This run uses the IHP SG13G2 PDK with a modified .lib file. The gates' delay, capacitance and power values were changed, so the results differ from those of the original IHP SG13G2. The other PDK files (.lef, .gds, wire RC) are unchanged.

## config.mk

```make
export PLATFORM = ihp-sg13g2
export DESIGN_NAME = async_reset_skid_reg_flat
export DESIGN_NICKNAME = d
export VERILOG_FILES = /design/src/rtl/async_reset_skid_reg_if.sv /design/src/rtl/async_reset_skid_reg.sv /design/src/flat_wrapper.sv
export SDC_FILE = /design/constraint.sdc
export NUM_CORES = 1
export LEC_CHECK = 0
export ABC_AREA = 0
export BUFFER_PORTS_ARGS = -buffer_cell sg13g2_buf_2
export CORE_AREA = 17 17 80 83
export DETAILED_ROUTE_END_ITERATION = 8
export DIE_AREA = 0 0 97 100
export LIB_FILES = /design/modified/sg13g2_stdcell_typ_1p20V_25C.lib
export PLACE_DENSITY = 0.61
export SYNTH_ARGS = -nofsm -noshare
export SYNTH_HDL_FRONTEND = slang
export SYNTH_SLANG_ARGS = --single-unit
export TNS_END_PERCENT = 100
```

## constraint.sdc

```tcl
create_clock -name clk -period 0.8 [get_ports clk]
set_input_delay 0.12 -clock clk [delete_from_list [all_inputs] [get_ports clk]]
set_output_delay 0.12 -clock clk [all_outputs]
set_load 0.01 [all_outputs]
```

## src/rtl/async_reset_skid_reg_if.sv

```systemverilog
// Handshake bundle for async_reset_skid_reg: upstream din side, downstream dout side, occupancy.
// master = the environment driving din and consuming dout; slave = the skid register itself.
interface async_reset_skid_reg_if #(
    parameter int DATA_WIDTH = 8
);
    logic [DATA_WIDTH-1:0] din;
    logic                  din_vld;
    logic                  din_rd;
    logic [DATA_WIDTH-1:0] dout;
    logic                  dout_vld;
    logic                  dout_rd;
    logic [1:0]            occupancy;

    modport master (
        output din, din_vld, dout_rd,
        input  din_rd, dout, dout_vld, occupancy
    );

    modport slave (
        input  din, din_vld, dout_rd,
        output din_rd, dout, dout_vld, occupancy
    );
endinterface

```

## src/rtl/async_reset_skid_reg.sv

```systemverilog
// Two-entry skid register: fully registered outputs, din_rd driven from state only, so upstream
// ready never waits on downstream ready. Words leave strictly in acceptance order.
module async_reset_skid_reg #(
    parameter int DATA_WIDTH = 8
) (
    input  logic                  clk,
    input  logic                  rst,
    async_reset_skid_reg_if.slave bus
);
    typedef enum logic [1:0] {
        EMPTY = 2'd0,
        ONE   = 2'd1,
        FULL  = 2'd2
    } state_t;

    state_t                state, state_next;
    logic [DATA_WIDTH-1:0] main_q, main_next;
    logic [DATA_WIDTH-1:0] skid_q, skid_next;
    logic                  in_xfer;
    logic                  out_xfer;

    // rst gates din_rd so nothing is offered as accepted while reset is held.
    assign bus.din_rd    = (state != FULL) && !rst;
    assign bus.dout_vld  = (state != EMPTY);
    assign bus.dout      = main_q;
    assign bus.occupancy = state;

    assign in_xfer  = bus.din_vld && bus.din_rd;
    assign out_xfer = bus.dout_vld && bus.dout_rd;

    always_comb begin
        // NOTE: every output of this block gets a default first, so no path leaves one unassigned (no latch).
        state_next = state;
        main_next  = main_q;
        skid_next  = skid_q;
        unique case (state)
            EMPTY: begin
                if (in_xfer) begin
                    main_next  = bus.din;
                    state_next = ONE;
                end
            end
            ONE: begin
                if (in_xfer && out_xfer) begin
                    main_next = bus.din;
                end else if (in_xfer) begin
                    skid_next  = bus.din;
                    state_next = FULL;
                end else if (out_xfer) begin
                    state_next = EMPTY;
                end
            end
            FULL: begin
                if (out_xfer) begin
                    main_next  = skid_q;
                    state_next = ONE;
                end
            end
            default: state_next = EMPTY;
        endcase
    end

    // NOTE: state uses non-blocking assignments; the data registers are reset too so dout reads 0 in reset.
    always_ff @(posedge clk or posedge rst) begin
        if (rst) begin
            state  <= EMPTY;
            main_q <= '0;
            skid_q <= '0;
        end else begin
            state  <= state_next;
            main_q <= main_next;
            skid_q <= skid_next;
        end
    end
endmodule

```

## src/flat_wrapper.sv

```systemverilog
// flat-port wrapper written by rule: the top's interface ports become plain ports
module async_reset_skid_reg_flat 
#(
    parameter int DATA_WIDTH = 8
)
  (clk, rst, bus_din, bus_din_vld, bus_dout_rd, bus_din_rd, bus_dout, bus_dout_vld, bus_occupancy);
  async_reset_skid_reg_if #(.DATA_WIDTH(DATA_WIDTH)) bus_i ();
  input  logic clk;
  input  logic rst;
  input wire logic [$bits(bus_i.din)-1:0] bus_din;
  input wire logic [$bits(bus_i.din_vld)-1:0] bus_din_vld;
  input wire logic [$bits(bus_i.dout_rd)-1:0] bus_dout_rd;
  output wire logic [$bits(bus_i.din_rd)-1:0] bus_din_rd;
  output wire logic [$bits(bus_i.dout)-1:0] bus_dout;
  output wire logic [$bits(bus_i.dout_vld)-1:0] bus_dout_vld;
  output wire logic [$bits(bus_i.occupancy)-1:0] bus_occupancy;
  assign bus_i.din = bus_din;
  assign bus_i.din_vld = bus_din_vld;
  assign bus_i.dout_rd = bus_dout_rd;
  assign bus_din_rd = bus_i.din_rd;
  assign bus_dout = bus_i.dout;
  assign bus_dout_vld = bus_i.dout_vld;
  assign bus_occupancy = bus_i.occupancy;
  async_reset_skid_reg #(.DATA_WIDTH(DATA_WIDTH)) u_core (.clk(clk), .rst(rst), .bus(bus_i));
endmodule
```

## ihp-sg13g2_excerpts/config.mk

```make
# Excerpt of ihp-sg13g2/config.mk
# A value set with ?= is a default, which the design's own settings replace.
export DONT_USE_CELLS += \
sg13g2_lgcp_1 \
sg13g2_sighold \
sg13g2_slgcp_1 \
sg13g2_dfrbp_2
export IO_PLACER_V ?= Metal2
export IO_PLACER_H ?= Metal3
export MIN_ROUTING_LAYER    ?= Metal2
export MAX_ROUTING_LAYER    ?= Metal5
```

## ihp-sg13g2_excerpts/tech.lef

```lef
# Excerpt of ihp-sg13g2/lef/sg13g2_tech.lef
LAYER Metal2
  TYPE ROUTING ;
  DIRECTION VERTICAL ;
  PITCH 0.48 ;
  WIDTH 0.20 ;
END Metal2
LAYER Metal3
  TYPE ROUTING ;
  DIRECTION HORIZONTAL ;
  PITCH 0.42 ;
  WIDTH 0.20 ;
END Metal3
LAYER Metal4
  TYPE ROUTING ;
  DIRECTION VERTICAL ;
  PITCH 0.48 ;
  WIDTH 0.20 ;
END Metal4
LAYER Metal5
  TYPE ROUTING ;
  DIRECTION HORIZONTAL ;
  PITCH 0.42 ;
  WIDTH 0.20 ;
END Metal5
# Excerpt of ihp-sg13g2/lef/sg13g2_stdcell.lef
SITE CoreSite
  CLASS CORE ;
  SIZE 0.48 BY 3.78 ;
END CoreSite
```

## ihp-sg13g2_excerpts/setRC.tcl

```tcl
# Excerpt of ihp-sg13g2/setRC.tcl
# kohm/um and pF/um, for estimates until the routed wires are extracted.
set_layer_rc -layer Metal2 -resistance 2.53519E-03 -capacitance 1.69121E-04
set_layer_rc -layer Metal3 -resistance 1.54329E-03 -capacitance 1.82832E-04
set_layer_rc -layer Metal4 -resistance 6.31424E-04 -capacitance 1.66454E-04
set_layer_rc -layer Metal5 -resistance 6.84051E-04 -capacitance 8.57431E-05
set_wire_rc -signal -resistance 2.07259E-03 -capacitance 1.73072E-04
set_wire_rc -clock -resistance 2.48603E-03 -capacitance 1.44812E-04
```

## ihp-sg13g2_excerpts/modified/cells.lib

```liberty
/* modified .lib (not the original values) */
/* An excerpt, not the whole library; the values are the modified ones that the flow read. Cells:
   for some kinds of gate, the type with the most instances after synthesis of run 1. Some cells of
   the worst setup path after synthesis of run 1 are included. Some of that path's arcs have their
   delay table, with only the index points near the path's slews and loads. Of an arc's conditions,
   only those that set its delay on the path are kept. The other tables are samples, cut to their
   first index points. Other cells, attributes and tables are omitted. */
/* /design/modified/sg13g2_stdcell_typ_1p20V_25C.lib (modified) */
library (sg13g2_stdcell_typ_1p20V_25C) {
  delay_model : table_lookup;
  capacitive_load_unit (1,pf);
  leakage_power_unit : "1pW";
  time_unit : "1ns";
  voltage_unit : "1V";
  input_threshold_pct_fall : 50;
  input_threshold_pct_rise : 50;
  nom_voltage : 1.2;
  output_threshold_pct_fall : 50;
  output_threshold_pct_rise : 50;
  slew_lower_threshold_pct_fall : 20;
  slew_lower_threshold_pct_rise : 20;
  slew_upper_threshold_pct_fall : 80;
  slew_upper_threshold_pct_rise : 80;
  power_lut_template (POWER_7x7ds1) {
    variable_1 : input_transition_time;
    variable_2 : total_output_net_capacitance;
  }
  lu_table_template (TIMING_DELAY_7x7ds1) {
    variable_1 : input_net_transition;
    variable_2 : total_output_net_capacitance;
  }
  power_lut_template (passive_POWER_7x1ds1) {
    variable_1 : input_transition_time;
  }
  cell (sg13g2_a21oi_2) {
    area : 14.5152;
    pin (Y) {
      direction : "output";
      function : "!((A1*A2)+B1)";
      timing () {
        related_pin : "B1";
        timing_sense : negative_unate;
        timing_type : combinational;
        when : "(A1 * !A2)";
        cell_fall (TIMING_DELAY_7x7ds1) {
          index_1 ("0.174, 0.3294");
          index_2 ("0.001, 0.0468");
          values ( \
            "0.0413289, 0.128137", \
            "0.051694, 0.170833" \
          );
        }
      }
    }
    pin (A1) {
      direction : "input";
      capacitance : 0.00523174;
    }
    pin (A2) {
      direction : "input";
      capacitance : 0.00547225;
    }
    pin (B1) {
      direction : "input";
      capacitance : 0.0050761;
    }
  }
  cell (sg13g2_a221oi_1) {
    area : 14.5152;
    cell_leakage_power : 348.862;
    pin (Y) {
      direction : "output";
      function : "!((A1*A2)+(B1*B2)+C1)";
      timing () {
        related_pin : "B1";
        timing_sense : negative_unate;
        timing_type : combinational;
        when : "(A1 * !A2 * B2 * !C1)";
        cell_rise (TIMING_DELAY_7x7ds1) {
          index_1 ("0.0186, 0.0966");
          index_2 ("0.001, 0.0234");
          values ( \
            "0.0792115, 0.245873", \
            "0.101347, 0.270539" \
          );
        }
      }
      internal_power () {
        related_pin : "C1";
        rise_power (POWER_7x7ds1) {
          index_1 ("0.0186, 0.0966");
          index_2 ("0.001, 0.0234, 0.039");
          values ( \
            "0.00417348, 0.0045234, 0.00452456", \
            "0.00401302, 0.00425577, 0.0042945" \
          );
        }
      }
    }
    pin (A1) {
      direction : "input";
      capacitance : 0.0026699;
    }
    pin (A2) {
      direction : "input";
      capacitance : 0.00270222;
    }
    pin (B1) {
      direction : "input";
      capacitance : 0.00263208;
    }
    pin (B2) {
      direction : "input";
      capacitance : 0.00271853;
    }
    pin (C1) {
      direction : "input";
      capacitance : 0.00257031;
    }
  }
  cell (sg13g2_and2_1) {
    area : 9.072;
    cell_leakage_power : 205.039;
    pin (X) {
      direction : "output";
      function : "(A*B)";
      timing () {
        related_pin : "A";
        timing_sense : positive_unate;
        timing_type : combinational;
        cell_rise (TIMING_DELAY_7x7ds1) {
          index_1 ("0.0186, 0.0966, 0.174");
          index_2 ("0.001, 0.0234");
          values ( \
            "0.0477342, 0.097259", \
            "0.0709108, 0.121136", \
            "0.0861199, 0.13694" \
          );
        }
      }
    }
    pin (A) {
      direction : "input";
      capacitance : 0.0031782;
    }
    pin (B) {
      direction : "input";
      capacitance : 0.00317015;
    }
  }
  cell (sg13g2_buf_2) {
    area : 9.072;
    cell_leakage_power : 199.7;
    pin (X) {
      direction : "output";
      function : "A";
      timing () {
        related_pin : "A";
        timing_sense : positive_unate;
        timing_type : combinational;
        cell_rise (TIMING_DELAY_7x7ds1) {
          index_1 ("0.0186, 0.0966");
          index_2 ("0.001, 0.0468, 0.078");
          values ( \
            "0.0398085, 0.0896034, 0.120677", \
            "0.066391, 0.116953, 0.147992" \
          );
        }
      }
    }
    pin (A) {
      direction : "input";
      capacitance : 0.00298596;
    }
  }
  cell (sg13g2_dfrbpq_1) {
    area : 48.9888;
    cell_leakage_power : 791.3;
    pin (Q) {
      direction : "output";
      function : "IQ";
      timing () {
        related_pin : "CLK";
        timing_sense : non_unate;
        timing_type : rising_edge;
        cell_fall (TIMING_DELAY_7x7ds1) {
          index_1 ("0.0186, 0.0966");
          index_2 ("0.001, 0.0234");
          values ( \
            "0.174342, 0.236303", \
            "0.21684, 0.278944" \
          );
        }
      }
    }
    pin (CLK) {
      direction : "input";
      capacitance : 0.00271429;
      internal_power () {
        rise_power (passive_POWER_7x1ds1) {
          index_1 ("0.0186, 0.0966");
          values ( \
            "0.0100526, 0.00970106" \
          );
        }
      }
    }
    pin (D) {
      direction : "input";
      capacitance : 0.00139123;
    }
    pin (RESET_B) {
      direction : "input";
      capacitance : 0.00498493;
    }
    ff (IQ,IQN) {
      clear : "RESET_B'";
      clocked_on : "CLK";
      next_state : "D";
    }
  }
  cell (sg13g2_inv_1) {
    area : 5.4432;
    cell_leakage_power : 114.666;
    pin (Y) {
      direction : "output";
      function : "!(A)";
      timing () {
        related_pin : "A";
        timing_sense : negative_unate;
        timing_type : combinational;
        cell_rise (TIMING_DELAY_7x7ds1) {
          index_1 ("0.0186, 0.0966, 0.174");
          index_2 ("0.001, 0.0234, 0.039");
          values ( \
            "0.0217986, 0.0899907, 0.135825", \
            "0.0422234, 0.135022, 0.182683", \
            "0.0524269, 0.170692, 0.223911" \
          );
        }
      }
    }
    pin (A) {
      direction : "input";
      capacitance : 0.00321154;
    }
  }
  cell (sg13g2_mux2_1) {
    area : 18.144;
    cell_leakage_power : 359.655;
    pin (X) {
      direction : "output";
      function : "(!S*A0)+(S*A1)";
      timing () {
        related_pin : "A0";
        timing_sense : positive_unate;
        timing_type : combinational;
        cell_rise (TIMING_DELAY_7x7ds1) {
          index_1 ("0.0186, 0.0966, 0.174");
          index_2 ("0.001, 0.0234, 0.039");
          values ( \
            "0.0863164, 0.163473, 0.211971", \
            "0.125117, 0.202637, 0.251241", \
            "0.151521, 0.230016, 0.278776" \
          );
        }
      }
      internal_power () {
        related_pin : "S";
        rise_power (POWER_7x7ds1) {
          index_1 ("0.0186, 0.0966");
          index_2 ("0.001, 0.0234");
          values ( \
            "0.00626297, 0.00652559", \
            "0.00619995, 0.00644924" \
          );
        }
      }
    }
    pin (A0) {
      direction : "input";
      capacitance : 0.00339227;
    }
    pin (A1) {
      direction : "input";
      capacitance : 0.00351922;
    }
    pin (S) {
      direction : "input";
      capacitance : 0.00616138;
    }
  }
  cell (sg13g2_nand2b_1) {
    area : 9.072;
    cell_leakage_power : 199.358;
    pin (Y) {
      direction : "output";
      function : "!(!A_N*B)";
      timing () {
        related_pin : "A_N";
        timing_sense : positive_unate;
        timing_type : combinational;
        cell_rise (TIMING_DELAY_7x7ds1) {
          index_1 ("0.0186, 0.0966");
          index_2 ("0.001, 0.0234");
          values ( \
            "0.041151, 0.0928748", \
            "0.0674985, 0.119673" \
          );
        }
      }
    }
    pin (A_N) {
      direction : "input";
      capacitance : 0.00266819;
    }
    pin (B) {
      direction : "input";
      capacitance : 0.00360019;
    }
  }
  cell (sg13g2_nor2_1) {
    area : 7.2576;
    cell_leakage_power : 119.41;
    pin (Y) {
      direction : "output";
      function : "!(A+B)";
    }
    pin (A) {
      direction : "input";
      capacitance : 0.003588;
    }
    pin (B) {
      direction : "input";
      capacitance : 0.00344449;
    }
  }
  cell (sg13g2_nor2b_2) {
    area : 12.7008;
    pin (Y) {
      direction : "output";
      function : "!(A+!B_N)";
      timing () {
        related_pin : "B_N";
        timing_sense : positive_unate;
        timing_type : combinational;
        cell_fall (TIMING_DELAY_7x7ds1) {
          index_1 ("0.0186, 0.0966");
          index_2 ("0.001, 0.0468, 0.078");
          values ( \
            "0.086161, 0.159626, 0.204064", \
            "0.131413, 0.206169, 0.250691" \
          );
        }
      }
    }
    pin (A) {
      direction : "input";
      capacitance : 0.00669255;
    }
    pin (B_N) {
      direction : "input";
      capacitance : 0.00316295;
    }
  }
  cell (sg13g2_nor3_2) {
    area : 16.3296;
    pin (Y) {
      direction : "output";
      function : "!(A+B+C)";
      timing () {
        related_pin : "B";
        timing_sense : negative_unate;
        timing_type : combinational;
        cell_rise (TIMING_DELAY_7x7ds1) {
          index_1 ("0.0186, 0.0966, 0.174");
          index_2 ("0.001, 0.0468");
          values ( \
            "0.0795779, 0.331356", \
            "0.10977, 0.36714", \
            "0.12768, 0.39935" \
          );
        }
      }
    }
    pin (A) {
      direction : "input";
      capacitance : 0.00679643;
    }
    pin (B) {
      direction : "input";
      capacitance : 0.00678712;
    }
    pin (C) {
      direction : "input";
      capacitance : 0.00657478;
    }
  }
  cell (sg13g2_o21ai_1) {
    area : 9.072;
    cell_leakage_power : 297.604;
    pin (Y) {
      direction : "output";
      function : "!((A1+A2)*B1)";
      timing () {
        related_pin : "A1";
        timing_sense : negative_unate;
        timing_type : combinational;
        cell_rise (TIMING_DELAY_7x7ds1) {
          index_1 ("0.0186, 0.0966, 0.174");
          index_2 ("0.001, 0.0234, 0.039");
          values ( \
            "0.0534732, 0.178902, 0.264787", \
            "0.0762786, 0.204826, 0.290938", \
            "0.0911072, 0.227012, 0.313439" \
          );
        }
      }
    }
    pin (A1) {
      direction : "input";
      capacitance : 0.00316926;
    }
    pin (A2) {
      direction : "input";
      capacitance : 0.00314016;
    }
    pin (B1) {
      direction : "input";
      capacitance : 0.00301705;
    }
  }
  cell (sg13g2_or2_2) {
    area : 10.8864;
    cell_leakage_power : 247.135;
    pin (X) {
      direction : "output";
      function : "(A+B)";
      timing () {
        related_pin : "A";
        timing_sense : positive_unate;
        timing_type : combinational;
        cell_rise (TIMING_DELAY_7x7ds1) {
          index_1 ("0.0186, 0.0966, 0.174");
          index_2 ("0.001, 0.0468, 0.078");
          values ( \
            "0.0812244, 0.168588, 0.221846", \
            "0.131909, 0.22021, 0.273447", \
            "0.166532, 0.257448, 0.310597" \
          );
        }
      }
    }
    pin (A) {
      direction : "input";
      capacitance : 0.0022596;
    }
    pin (B) {
      direction : "input";
      capacitance : 0.00210094;
    }
  }
}
```

# results with the modified .lib
* Word-level counts from Yosys, hierarchy flattened
Cells that the tools add are included.
Operators by class: bitwise gates (word level) 1, reductions and logical operators 11, mux-type cells 10, equality and inequality tests 8
Operators with widths (count):
- 8-bit two-way mux | 3
- 8-bit one-hot mux with 3 select lines | 1
- 2-bit two-way mux | 5
- 4-bit AND reduction | 2
- 2-bit by 1-bit != test with 1-bit output (second input constant) | 3
- 2-bit one-hot mux with 3 select lines | 1
- 1-bit logical AND | 4
- 2-bit != test (second input constant) | 2
- 3-bit by 1-bit != test with 1-bit output (second input constant) | 1
- 3-bit AND reduction | 1
- 3-bit nonzero test | 1
- 2-bit by 1-bit == test with 1-bit output (second input constant) | 1
- 2-bit == test (second input constant) | 1
- 2-bit zero test | 1
- 2-bit nonzero test | 1
- 1-bit zero test | 1
- 1-bit NOT | 1
Storage, ports and cells: bits in registers 18, bits of input ports 12

* Longest topological paths before layout
Gate-level depths: netlist of run 1.
word-level depth 6, mapped depth 5, gate-level depth less buffers 4

* Least setup slack after synthesis of run 1
OpenSTA, ideal clock, no wires.
kind reg-to-reg, start point register u_core.state[0] (netlist: u_core.bus.occupancy[0]), end point register u_core.main_q[0] (netlist: u_core.bus.dout[0]), library setup time 0.150 ns, slack -0.145 ns, cell stages (with the launch flop) 5, path buffers 0, arrival 0.794 ns, period minus slack after synthesis 0.945 ns, data required time 0.650 ns, cells stage by stage dfrbpq_1 nor2b_2 nor3_2 a21oi_2 a221oi_1
On the way: longest elaborated chain between the ends 6
RTL lines:
- from (decl) | line async_reset_skid_reg.sv:16 | state_t state, state_next;
- from (signal assigned) | line async_reset_skid_reg.sv:70 | state <= state_next;
- 2-bit != test | line async_reset_skid_reg.sv:23 | assign bus.din_rd = (state != FULL) && !rst;
- 1-bit logical AND | line async_reset_skid_reg.sv:23
- 1-bit logical AND | line async_reset_skid_reg.sv:28 | assign in_xfer = bus.din_vld && bus.din_rd;
- 1-bit logical AND | line async_reset_skid_reg.sv:44 | if (in_xfer && out_xfer) begin
- 2-bit by 1-bit != test with 1-bit output (no line)
- 4-bit AND reduction (no line)
- to (signal assigned) | line async_reset_skid_reg.sv:71 | main_q <= main_next;
- to (decl) | line async_reset_skid_reg.sv:17 | logic [DATA_WIDTH-1:0] main_q, main_next;
Parallel ways exist; a longest one is shown, timed or not. A chain may end at the register's enable or synchronous reset.

* Worst setup path in the final report of run 1
start point register u_core.state[0] (netlist: u_core.bus.occupancy[0]), end point register u_core.skid_q[2]
On the way: longest elaborated chain between the ends 6
RTL lines:
- 2-bit != test | line async_reset_skid_reg.sv:23
- 1-bit logical AND | line async_reset_skid_reg.sv:23
- 1-bit logical AND | line async_reset_skid_reg.sv:28
- 1-bit logical AND | line async_reset_skid_reg.sv:44
- 1-bit NOT (no line)
- 3-bit AND reduction (no line) *
- to (signal assigned) | line async_reset_skid_reg.sv:72 | skid_q <= skid_next;
- to (decl) | line async_reset_skid_reg.sv:18 | logic [DATA_WIDTH-1:0] skid_q, skid_next;
Mark *: on every way between the ends. The rest lies on a longest branch, timed or not.

* The excerpt's cells in the synthesized netlist of run 1
Cells by type:
- dfrbpq_1 | count 18, area 881.8 um2
- inv_1 | count 17, area 92.5 um2
- nor2_1 | count 10, area 72.6 um2
- mux2_1 | count 8, area 145.2 um2
- a221oi_1 | count 8, area 116.1 um2
- nand2b_1 | count 3, area 27.2 um2
- nor3_2 | count 1, area 16.3 um2
- a21oi_2 | count 1, area 14.5 um2
- nor2b_2 | count 1, area 12.7 um2
- or2_2 | count 1, area 10.9 um2
- and2_1 | count 1, area 9.1 um2
- buf_2 | count 1, area 9.1 um2
- o21ai_1 | count 1, area 9.1 um2
- types not in the excerpt (5) | count 5, area 63.5 um2
- total | count 76, area 1480.6 um2

* Cell delays on the worst setup path before layout of run 1
OpenSTA, ideal clock, no wires.
Launch: kind reg-to-reg, launch clock arrival 0.0000 ns
Arcs:
- dfrbpq_1 | pins CLK -> Q, edges rise -> fall, input slew 0.0000 ns, load 0.0216 pF, arc delay 0.2212 ns, arrival at the output 0.2212 ns
- nor2b_2 | pins B_N -> Y, edges fall -> fall, input slew 0.0831 ns, load 0.0134 pF, arc delay 0.1438 ns, arrival at the output 0.3650 ns
- nor3_2 | pins B -> Y, edges fall -> rise, input slew 0.0489 ns, load 0.0272 pF, arc delay 0.2364 ns, arrival at the output 0.6014 ns
- a21oi_2 | pins B1 -> Y, edges rise -> fall, input slew 0.2524 ns, load 0.0211 pF, arc delay 0.0918 ns, arrival at the output 0.6933 ns
- a221oi_1 | pins B1 -> Y, edges fall -> rise, input slew 0.0848 ns, load 0.0014 pF, arc delay 0.1009 ns, arrival at the output 0.7941 ns
End of the path: arrival 0.7941 ns, data required time 0.6495 ns, slack -0.1446 ns

# results with the modified .lib
==> results.sh, run 1 <==
export IMPL_clk_latency_ps=130
export IMPL_grtUsagemetal4_pct=0
export IMPL_finalHoldViolCount=0
export IMPL_rsz0062_at_grt="yes"
export IMPL_worstPathRequired_ps=790
export IMPL_antenna_found_initial=0
export IMPL_placed_cells=112
export IMPL_wl_per_cell_um=22.14
export IMPL_slew_violations=0
export IMPL_timing_fmax_mhz=1164
export IMPL_holdPathEnd="u_core.bus.dout[1]$_DFFE_PP0P_"
export IMPL_synthTopCellsByCount="dfrbpq_1, inv_1, nor2_1, a221oi_1, mux2_1"
export IMPL_tns_ps=-802.7
export IMPL_hpwl_um=2147
export IMPL_pin_count=24
export IMPL_min_delay_start="bus_din[1]"
export IMPL_reg2reg_to="u_core.skid_q[2]$_DFFE_PP0P_"
export IMPL_synth_comb_area_leader="simple AND/OR/NAND/NOR gates"
export IMPL_power_per_cell_area_nw_per_um2=1132
export IMPL_cts_root_buf="buf_2"
export IMPL_p_leak_nw=142.6
export IMPL_design_area_um2=2007
export IMPL_die_area_um2=9700
export IMPL_first_pass_iters=4
export IMPL_synthCells=76
export IMPL_grt_busiest_layer="Metal2"
export IMPL_rr_worst_depth=4
export IMPL_start_util_pct=39.23
export IMPL_dpl_cell_area_um2=1814
export IMPL_syn_cell_area_um2=1481
export IMPL_worst_path_buf_inv=1
export IMPL_status="finished, violations left"
export IMPL_cts_tree="built"
export IMPL_ctsHoldBuffers=0
export IMPL_nets=138
export IMPL_place_congestion=0.4909
export IMPL_ys_warnings_count=1
export IMPL_portBuffers=23
export IMPL_drc=0
export IMPL_p_total_mw=2.271
export IMPL_period_share_pct=107.4
export IMPL_setup_slack_ps=-59.20
export IMPL_r2r_start="u_core.bus.occupancy[0]$_DFFE_PP0P_"
export IMPL_synth_flop_cell="dfrbpq_1"
export IMPL_routed_via_count=649
export IMPL_synth_xor_area_share_pct=0
export IMPL_fp_row_count=16
export IMPL_ant_nets=0
export IMPL_switching_power_uw=486.2
export IMPL_crit_slowest_cell="dfrbpq_2"
export IMPL_fin_skew_ps=9.982
export IMPL_syn_avg_cell_area_um2=19.48
export IMPL_clk_pin_slew_ps=50
export IMPL_grt_pass1_wl_um=4723
export IMPL_p_int_mw=1.785
export IMPL_holdCritPathClass="in2reg"
export IMPL_synthMuxAreaShare_pct=11.15
export IMPL_p_comb_share_pct=17.7
export IMPL_synth_top_area_share_pct=59.56
export IMPL_overflow=0
export IMPL_drive_gt1_share_pct=44.09
export IMPL_worst_pin_slew_ps=135.0
export IMPL_synth_area_top_cells="dfrbpq_1, mux2_1, a221oi_1, inv_1, nor2_1"
export IMPL_core_area_um2=3774
export IMPL_critPathLaunchType="flip-flop"
export IMPL_yosysSeqAreaShare_pct=59.56
export IMPL_cts_buffers=5
export IMPL_globalRouteTotalUtil_pct=4.613
export IMPL_holdWs_ps=146.5
export IMPL_synth_nets=88
export IMPL_tap_cell_count=0
export IMPL_area_delta_synth_final_pct=35.54
export IMPL_fin_crit_ps=859.2
export IMPL_clock_sinks=18
export IMPL_metal3_usage_pct=7.406
export IMPL_via_per_inst=5.110
export IMPL_end_kind="flip-flop"
export IMPL_path_max_fanout=5
export IMPL_first_iter_violations=44
export IMPL_yosys_area_top_type="dfrbpq_1"
export IMPL_wirelength_um=2812
export IMPL_crit_chain="nor2b_2, and2_2, buf_8, mux2_1"
export IMPL_max_vdd_ir_drop_mv=10.91
export IMPL_die_x_um=97
export IMPL_clockPowerShare_pct=15.3
export IMPL_max_slew_margin_pct=94.62
export IMPL_ys_ff_latch=18
export IMPL_cp_top_family="simple AND/OR/NAND/NOR gates"
export IMPL_min_path_cells=3
export IMPL_antenna_cells=0
export IMPL_clock_path_buffers=2
export IMPL_drv_cap=0
export IMPL_crit_type="reg2reg"
export IMPL_worst_path_largest_cell_delay_ps=220
export IMPL_p_seq_share_pct=67.0
export IMPL_reg2reg_slack_ps=-60
export IMPL_swShare_pct=21.41
export IMPL_grt_max_degree=9
export IMPL_fanout_violations=0
export IMPL_yosysMostFrequentCell="dfrbpq_1"
export IMPL_grt_pass1_vias=772
export IMPL_die_y_um=100
export IMPL_synthSimpleGateAreaFrac_pct=12.38
export IMPL_grt_use_metal2_pct=11.67
export IMPL_final_setup_viol_count=17
export IMPL_synth_compound_area_share_pct=10.05
export IMPL_h_tree_depth=2
export IMPL_synthDistinctLibCells=18
export IMPL_instances_no_fill=127
export IMPL_cp_arrival_ps=850
export IMPL_failed_checks="setup timing"
==> worst max-delay path by stage <==
stage                                   startpoint                        endpoint  slack (ps)  cells after the start
2_1_floorplan  u_core.bus.occupancy[0]$_DFFE_PP0P_  u_core.bus.dout[0]$_DFFE_PP0P_        -100                      4
3_3_place_gp   u_core.bus.occupancy[0]$_DFFE_PP0P_    u_core.skid_q[0]$_DFFE_PP0P_         -30                      4
3_5_place_dp   u_core.bus.occupancy[0]$_DFFE_PP0P_  u_core.bus.dout[6]$_DFFE_PP0P_         -90                      4
4_1_cts        u_core.bus.occupancy[0]$_DFFE_PP0P_    u_core.skid_q[3]$_DFFE_PP0P_         -60                      4
5_1_grt        u_core.bus.occupancy[0]$_DFFE_PP0P_  u_core.bus.dout[5]$_DFFE_PP0P_        -110                      5
6_report       u_core.bus.occupancy[0]$_DFFE_PP0P_    u_core.skid_q[2]$_DFFE_PP0P_         -60                      4
==> placed cells by master, fill, tap and decap left out, drive strengths merged <==
cell,Yosys,routed
nor2,10,10
nor3,1,1
or2,1,1
nand2b,4,4
a21oi,2,2
buf,1,52
nand2,1,1
mux2,9,9
inv,17,17
dfrbpq,18,18
and2,1,1
nor2b,2,2
a221oi,8,8
o21ai,1,1
==> flip-flops by register name, summed over array words and instances, names as in the netlist <==
register and cells:
u_core.bus.dout 8, u_core.bus.occupancy 2, u_core.skid_q 8
==> worst reg2reg max path, delay by kind of cell (launching register included) <==
family / cells / stage delay (ps)
simple gates: 2 / 290
flops: 1 / 220
mux: 1 / 160
buf+inv: 1 / 60
==> through the flow <==
stage	util (%)	setup slack [ps]
floorplan	-	-99.11
global placement	48.08	-28.00
detailed placement	48.08	-87.45
CTS	52.21	-62.22
global route	53.17	-115.0
finish	53.17	-59.20
==> logic make-up (layout without fill, tap and decap cells) <==
family | Yosys count | count (layout)
and+or+nand+nor | 20 | 20
buffers and inverters | 18 | 69
DFF | 18 | 18
muxes | 9 | 9
AOI/OAI and AO/OA | 11 | 11
==> power by group through the flow <==
stage                     logic, mW  clock network, mW  registers (mW)
after floorplan               0.190                  0            1.53
after global placement        0.376                  0            1.52
after detailed placement      0.383                  0            1.53
after CTS                     0.402              0.354            1.52
after global routing          0.454              0.400            1.54
final                         0.402              0.348            1.52
==> metal layers <==
metal	vias up	wire length (µm)
Metal3	0	1254
Metal5	-	0
Metal4	0	0
Metal1	366	-
Metal2	283	1557
==> area by class of cell <==
class / count / area [µm²]
clock buffer: 8 / 70.76
timing repair buffer: 44 / 440.9
multi-input combinational: 40 / 517.1
sequential: 18 / 885.4
inverter: 17 / 92.53
fill: 215 / 1767
==> what timing repair did <==
item,CTS,global route
setup buffers,6,1
setup endpoints to repair,18,18
resized for setup,7,6
pin swaps,3,2
(Power assumes the default switching activity.)
==> run 2: changes to the inputs <==
--- a/config.mk
+++ b/config.mk
@@ -7,11 +7,11 @@
 export LEC_CHECK = 0
 export ABC_AREA = 0
 export BUFFER_PORTS_ARGS = -buffer_cell sg13g2_buf_2
-export CORE_AREA = 17 17 80 83
+export CORE_MARGIN = 35
+export CORE_UTILIZATION = 31
 export DETAILED_ROUTE_END_ITERATION = 8
-export DIE_AREA = 0 0 97 100
 export LIB_FILES = /design/modified/sg13g2_stdcell_typ_1p20V_25C.lib
-export PLACE_DENSITY = 0.61
+export PLACE_DENSITY = 0.51
 export SYNTH_ARGS = -nofsm -noshare
 export SYNTH_HDL_FRONTEND = slang
 export SYNTH_SLANG_ARGS = --single-unit
# results with the modified .lib
==> run 2 against run 1 <==
  * The flow still finishes with violations (setup timing)
  * Sequential share of layout area up 0.28 points
  * Routed wire length up 20%
  * Register-to-register slack worse by 20 ps
  * Total power up 0.34%
  * Fmax is 2.2% lower
==> results.sh, run 2 (synthesis gave the netlist of run 1 again) <==
export IMPL_wl_metal2_um=1602
export IMPL_cts_tree="built"
export IMPL_placed_cells=114
export IMPL_finalHoldViolCount=0
export IMPL_antenna_cells=0
export IMPL_tap_cell_count=0
export IMPL_crit_type="reg2reg"
export IMPL_h_tree_depth=2
export IMPL_power_per_cell_area_nw_per_um2=1143
export IMPL_wl_per_cell_um=26.45
export IMPL_swShare_pct=21.85
export IMPL_fanout_violations=0
export IMPL_max_slew_margin_pct=93.48
export IMPL_portBuffers=23
export IMPL_wirelength_um=3385
export IMPL_max_vdd_ir_drop_mv=4.214
export IMPL_dr_wl_metal3_um=1783
export IMPL_cp_arrival_ps=860
export IMPL_fin_crit_ps=878.2
export IMPL_p_seq_share_pct=66.5
export IMPL_ctsHoldBuffers=0
export IMPL_via_per_inst=5.398
export IMPL_clockPowerShare_pct=15.6
export IMPL_setup_slack_ps=-78.17
export IMPL_drv_cap=0
export IMPL_period_share_pct=109.8
export IMPL_rsz0062_at_grt="yes"
export IMPL_first_iter_violations=19
export IMPL_clk_latency_ps=130
export IMPL_worstPathRequired_ps=780
export IMPL_failed_checks="setup timing"
export IMPL_grt_pass1_wl_um=5191
export IMPL_cts_buffers=5
export IMPL_clk_pin_slew_ps=40
export IMPL_die_x_um=139.1
export IMPL_tns_ps=-986.2
export IMPL_clock_sinks=18
export IMPL_metal4_length_um=0
export IMPL_die_y_um=139.1
export IMPL_globalRouteTotalUtil_pct=2.473
export IMPL_slew_violations=0
export IMPL_place_congestion=0.4951
export IMPL_worst_pin_slew_ps=163.4
export IMPL_first_pass_iters=2
export IMPL_p_leak_nw=182.6
export IMPL_core_area_um2=4411
export IMPL_routed_via_count=691
export IMPL_mostFrequentLayoutCell="buf_2"
export IMPL_antenna_found_initial=0
export IMPL_drive_gt1_share_pct=39.84
export IMPL_overflow=0
export IMPL_timing_fmax_mhz=1139
export IMPL_end_kind="flip-flop"
export IMPL_switching_power_uw=497.9
export IMPL_p_comb_share_pct=17.9
export IMPL_nets=139
export IMPL_area_delta_synth_final_pct=34.68
export IMPL_ant_nets=0
export IMPL_critPathLaunchType="flip-flop"
export IMPL_fin_skew_ps=4.152
export IMPL_grt_max_degree=9
export IMPL_holdCritPathClass="in2reg"
export IMPL_status="finished, violations left"
export IMPL_fillers=278
export IMPL_pin_count=24
export IMPL_cts_root_buf="buf_2"
export IMPL_fp_row_count=17
export IMPL_p_int_mw=1.781
export IMPL_drc=0
export IMPL_layout_common_cells="buf_2, inv_1, dfrbpq_1"
export IMPL_grt_pass1_vias=775
export IMPL_instances_no_fill=128
export IMPL_final_setup_viol_count=17
export IMPL_die_area_um2=19350
export IMPL_start_util_pct=33.57
export IMPL_holdWs_ps=138.4
export IMPL_path_max_fanout=5
export IMPL_hpwl_um=2777
export IMPL_clock_path_buffers=2
-- run 2: final timing paths --
| check | start | end | slack (ps) | depth (start not counted) |
|---|---|---|---|---|
| max | u_core.bus.occupancy[0]$_DFFE_PP0P_ | u_core.bus.dout[2]$_DFFE_PP0P_ | -80 | 5 |
| min | bus_din[6] | u_core.bus.dout[6]$_DFFE_PP0P_ | 140 | 3 |
| max reg2reg | u_core.bus.occupancy[0]$_DFFE_PP0P_ | u_core.bus.dout[2]$_DFFE_PP0P_ | -80 | 5 |
| min reg2reg | u_core.bus.dout[6]$_DFFE_PP0P_ | u_core.bus.dout[6]$_DFFE_PP0P_ | 320 | 2 |
| max in group asynchronous | rst | u_core.bus.dout[1]$_DFFE_PP0P_ | 290 | 4 |
| min in group asynchronous | rst | u_core.skid_q[4]$_DFFE_PP0P_ | 380 | 3 |
-- run 2: metrics by stage --
stage	total power [mW]	cell area (µm²)	setup WS, ps	util, %
floorplan	1.724	1501	-99.11	-
global placement	1.912	1822	-43.23	41.30
detailed placement	1.928	1822	-56.74	41.30
CTS	2.300	1950	-56.78	44.22
global route	2.390	1994	-126.9	45.21
finish	2.279	1994	-78.17	45.21
-- run 2: cell type report --
cell class                 instances  area (µm²)  share of cell area (%)
clock buffer                       8       70.76                   3.549
timing repair buffer              45       439.1                   22.02
multi-input combinational         40       506.2                   25.39
sequential                        18       885.4                   44.40
inverter                          17       92.53                   4.641
-- run 2: routing by layer --
| layer | track usage, % | share of wire (%) |
|---|---|---|
| Metal3 | 4.759 | 53 |
| Metal5 | 0 | 0 |
| Metal4 | 0 | 0 |
| Metal2 | 5.147 | 47 |
-- run 2: power by group through the flow --
stage,clock [mW],combinational (mW),sequential [mW]
after floorplan,0,0.190,1.53
after global placement,0,0.393,1.52
after detailed placement,0,0.400,1.53
after CTS,0.368,0.414,1.52
after global routing,0.394,0.460,1.54
final,0.355,0.408,1.52
-- run 2: repair_timing --
action | 4_1_cts | 5_1_grt
pin swaps | 0 | 1
setup buffers | 3 | 4
resized for setup | 8 | 1
setup endpoints to repair | 17 | 20
-- run 2: critical path: stages, from the launching register on --
cell and delay, ps:
dfrbpq_2 210, nor2b_2 120, nor3_2 160, a21oi_2 70, buf_4 70, a221oi_1 100
==> run 3: changes to the inputs <==
--- a/config.mk
+++ b/config.mk
@@ -5,7 +5,7 @@
 export SDC_FILE = /design/constraint.sdc
 export NUM_CORES = 1
 export LEC_CHECK = 0
-export ABC_AREA = 0
+export ABC_AREA = 1
 export BUFFER_PORTS_ARGS = -buffer_cell sg13g2_buf_2
 export CORE_MARGIN = 35
 export CORE_UTILIZATION = 31
# results with the modified .lib
==> run 3 against run 2 <==
  * The run now ends clean
  * Cell area increased by 1.7%
  * Die area up 2.7%
  * Via count up 8.1%
  * Critical path depth rose by 3
  * Clock skew down 0.89 ps
==> results.sh, run 3 <==
export IMPL_cts_root_buf="buf_4"
export IMPL_synthCells=102
export IMPL_max_vdd_ir_drop_mv=7.470
export IMPL_crit_type="reg2reg"
export IMPL_synth_compound_area_share_pct=11.03
export IMPL_synth_flop_cell="dfrbpq_1"
export IMPL_first_pass_iters=3
export IMPL_drv_cap=0
export IMPL_crit_chain="inv_4, nand2_2, buf_8, buf_2, nor2_1, a21oi_1, nand3_1, nand2_1"
export IMPL_yosys_area_top_type="dfrbpq_1"
export IMPL_synth_nets=114
export IMPL_die_area_um2=19880
export IMPL_wl_per_cell_um=22.57
export IMPL_cts_tree="built"
export IMPL_rsz0062_at_grt="yes"
export IMPL_antenna_cells=0
export IMPL_clk_latency_ps=130
export IMPL_period_share_pct=96.13
export IMPL_timing_fmax_mhz=1300
export IMPL_grt_pass1_vias=761
export IMPL_pin_count=24
export IMPL_synthDistinctLibCells=16
export IMPL_area_delta_synth_final_pct=29.85
export IMPL_hpwl_um=2597
export IMPL_ant_nets=0
export IMPL_first_iter_violations=19
export IMPL_wirelength_um=3250
export IMPL_layout_common_cells="buf_2, nand2_1, dfrbpq_1"
export IMPL_start_util_pct=32.54
export IMPL_tap_cell_count=0
export IMPL_clock_sinks=18
export IMPL_synthMuxAreaShare_pct=0
export IMPL_status="finished, final reports clean"
export IMPL_final_setup_viol_count=0
export IMPL_yosysSeqAreaShare_pct=56.45
export IMPL_synthSimpleGateAreaFrac_pct=25.55
export IMPL_die_x_um=141.0
export IMPL_portBuffers=23
export IMPL_grt_pass1_wl_um=4744
export IMPL_holdCritPathClass="in2reg"
export IMPL_antenna_found_initial=0
export IMPL_grt_max_degree=9
export IMPL_h_tree_depth=2
export IMPL_p_leak_nw=205.1
export IMPL_min_delay_start="bus_dout_rd"
export IMPL_worst_path_largest_cell_delay_ps=220
export IMPL_fp_row_count=18
export IMPL_core_area_um2=4801
export IMPL_yosysMostFrequentCell="nand2_1"
export IMPL_fin_skew_ps=3.265
export IMPL_fin_crit_ps=769.1
export IMPL_instances_no_fill=144
export IMPL_dpl_cell_area_um2=1872
export IMPL_holdPathEnd="u_core.bus.occupancy[1]$_DFFE_PP0P_"
export IMPL_worst_pin_slew_ps=157.6
export IMPL_reg2reg_to="u_core.bus.dout[2]$_DFFE_PP0P_"
export IMPL_routed_via_count=747
export IMPL_synth_top_area_share_pct=56.45
export IMPL_min_path_cells=2
export IMPL_cp_arrival_ps=770
export IMPL_drc=0
export IMPL_synthTopCellsByCount="nand2_1, dfrbpq_1, inv_1, o21ai_1, a21oi_1"
export IMPL_mostFrequentLayoutCell="buf_2"
export IMPL_drive_gt1_share_pct=36.11
export IMPL_via_per_inst=5.188
export IMPL_critPathLaunchType="flip-flop"
export IMPL_end_kind="flip-flop"
export IMPL_cts_buffers=5
export IMPL_crit_slowest_cell="dfrbpq_2"
export IMPL_worstPathRequired_ps=800
export IMPL_power_per_cell_area_nw_per_um2=1226
export IMPL_place_congestion=0.4781
export IMPL_slew_violations=0
export IMPL_final_util_pct=42.25
export IMPL_ys_warnings_count=1
export IMPL_fanout_violations=0
export IMPL_synth_xor_area_share_pct=0
export IMPL_max_slew_margin_pct=93.72
export IMPL_synth_comb_area_leader="simple AND/OR/NAND/NOR gates"
export IMPL_finalHoldViolCount=0
export IMPL_clk_pin_slew_ps=30
export IMPL_r2r_start="u_core.bus.occupancy[0]$_DFFE_PP0P_"
export IMPL_reg2reg_slack_ps=30
export IMPL_placed_cells=132
export IMPL_pre_cts_ws_ps=27.91
export IMPL_path_max_fanout=8
export IMPL_ys_ff_latch=18
export IMPL_globalRouteTotalUtil_pct=2.285
export IMPL_overflow=0
export IMPL_syn_avg_cell_area_um2=15.32
export IMPL_clock_path_buffers=2
export IMPL_synth_area_top_cells="dfrbpq_1, nand2_1, o21ai_1, a21oi_1, nand3_1"
export IMPL_rr_worst_depth=8
export IMPL_nets=155
export IMPL_design_area_um2=2029
export IMPL_die_y_um=141.0
export IMPL_syn_cell_area_um2=1562
export IMPL_setup_slack_ps=30.93
run 3: report_power, final:
group	switching (mW)	total, mW	internal [mW]
Combinational	0.255	0.476	0.222
Clock	0.217	0.445	0.228
Sequential	0.0984	1.57	1.47
run 3: cell type report:
type | count | area [µm²]
sequential | 18 | 885.4
inverter | 13 | 79.83
clock buffer | 8 | 97.98
multi-input combinational | 68 | 589.7
timing repair buffer | 37 | 375.6
fill | 326 | 2772
run 3: worst max path at each step:
stage	startpoint	endpoint	slack, ps	cells after the start
after global routing	u_core.bus.occupancy[0]$_DFFE_PP0P_	u_core.bus.dout[0]$_DFFE_PP0P_	-30	8
after global placement	u_core.bus.occupancy[1]$_DFFE_PP0P_	u_core.bus.dout[5]$_DFFE_PP0P_	30	7
after CTS	u_core.bus.occupancy[1]$_DFFE_PP0P_	u_core.skid_q[2]$_DFFE_PP0P_	10	4
after floorplan	u_core.bus.occupancy[0]$_DFFE_PP0P_	u_core.bus.dout[0]$_DFFE_PP0P_	1	7
after detailed placement	u_core.bus.occupancy[1]$_DFFE_PP0P_	u_core.skid_q[2]$_DFFE_PP0P_	30	4
final	u_core.bus.occupancy[0]$_DFFE_PP0P_	u_core.bus.dout[2]$_DFFE_PP0P_	30	8
run 3: kinds of logic (layout without fill, tap and decap cells):
logic type             after synthesis  count (layout)
flip-flops                          18              18
AND/OR/NAND/NOR                     49              49
buffers and inverters               16              58
AO/OA/AOI/OAI                       19              19
run 3: what timing repair did:
action	4_1_cts	5_1_grt
hold buffers	0	0
setup endpoints to repair	0	16
setup buffers	0	4
gates resized for setup	0	6
run 3: through the flow:
step | total power [mW] | hold WS, ps | TNS, ps
final | 2.487 | 125.1 | 0
after global routing | 2.631 | 123.4 | -215.9
after CTS | 2.517 | 120.7 | 0
after detailed placement | 2.055 | 262.1 | 0
after global placement | 2.054 | 262.1 | 0
after floorplan | 1.836 | 196.8 | 0
run 3: critical path, delay by kind of cell (launching register included):
kind                   cells  cell delay [ps]
AOI/OAI and AO/OA          1               60
buffers and inverters      3              170
DFF                        1              220
and+or+nand+nor            4              190
run 3: per-layer routing:
layer / wire (µm) / share of wire, % / track usage (%)
Metal3: 1256 / 39 / 3.260
Metal2: 1970 / 61 / 6.195
Metal5: 0 / 0 / 0
Metal4: 24 / 0.74 / 0
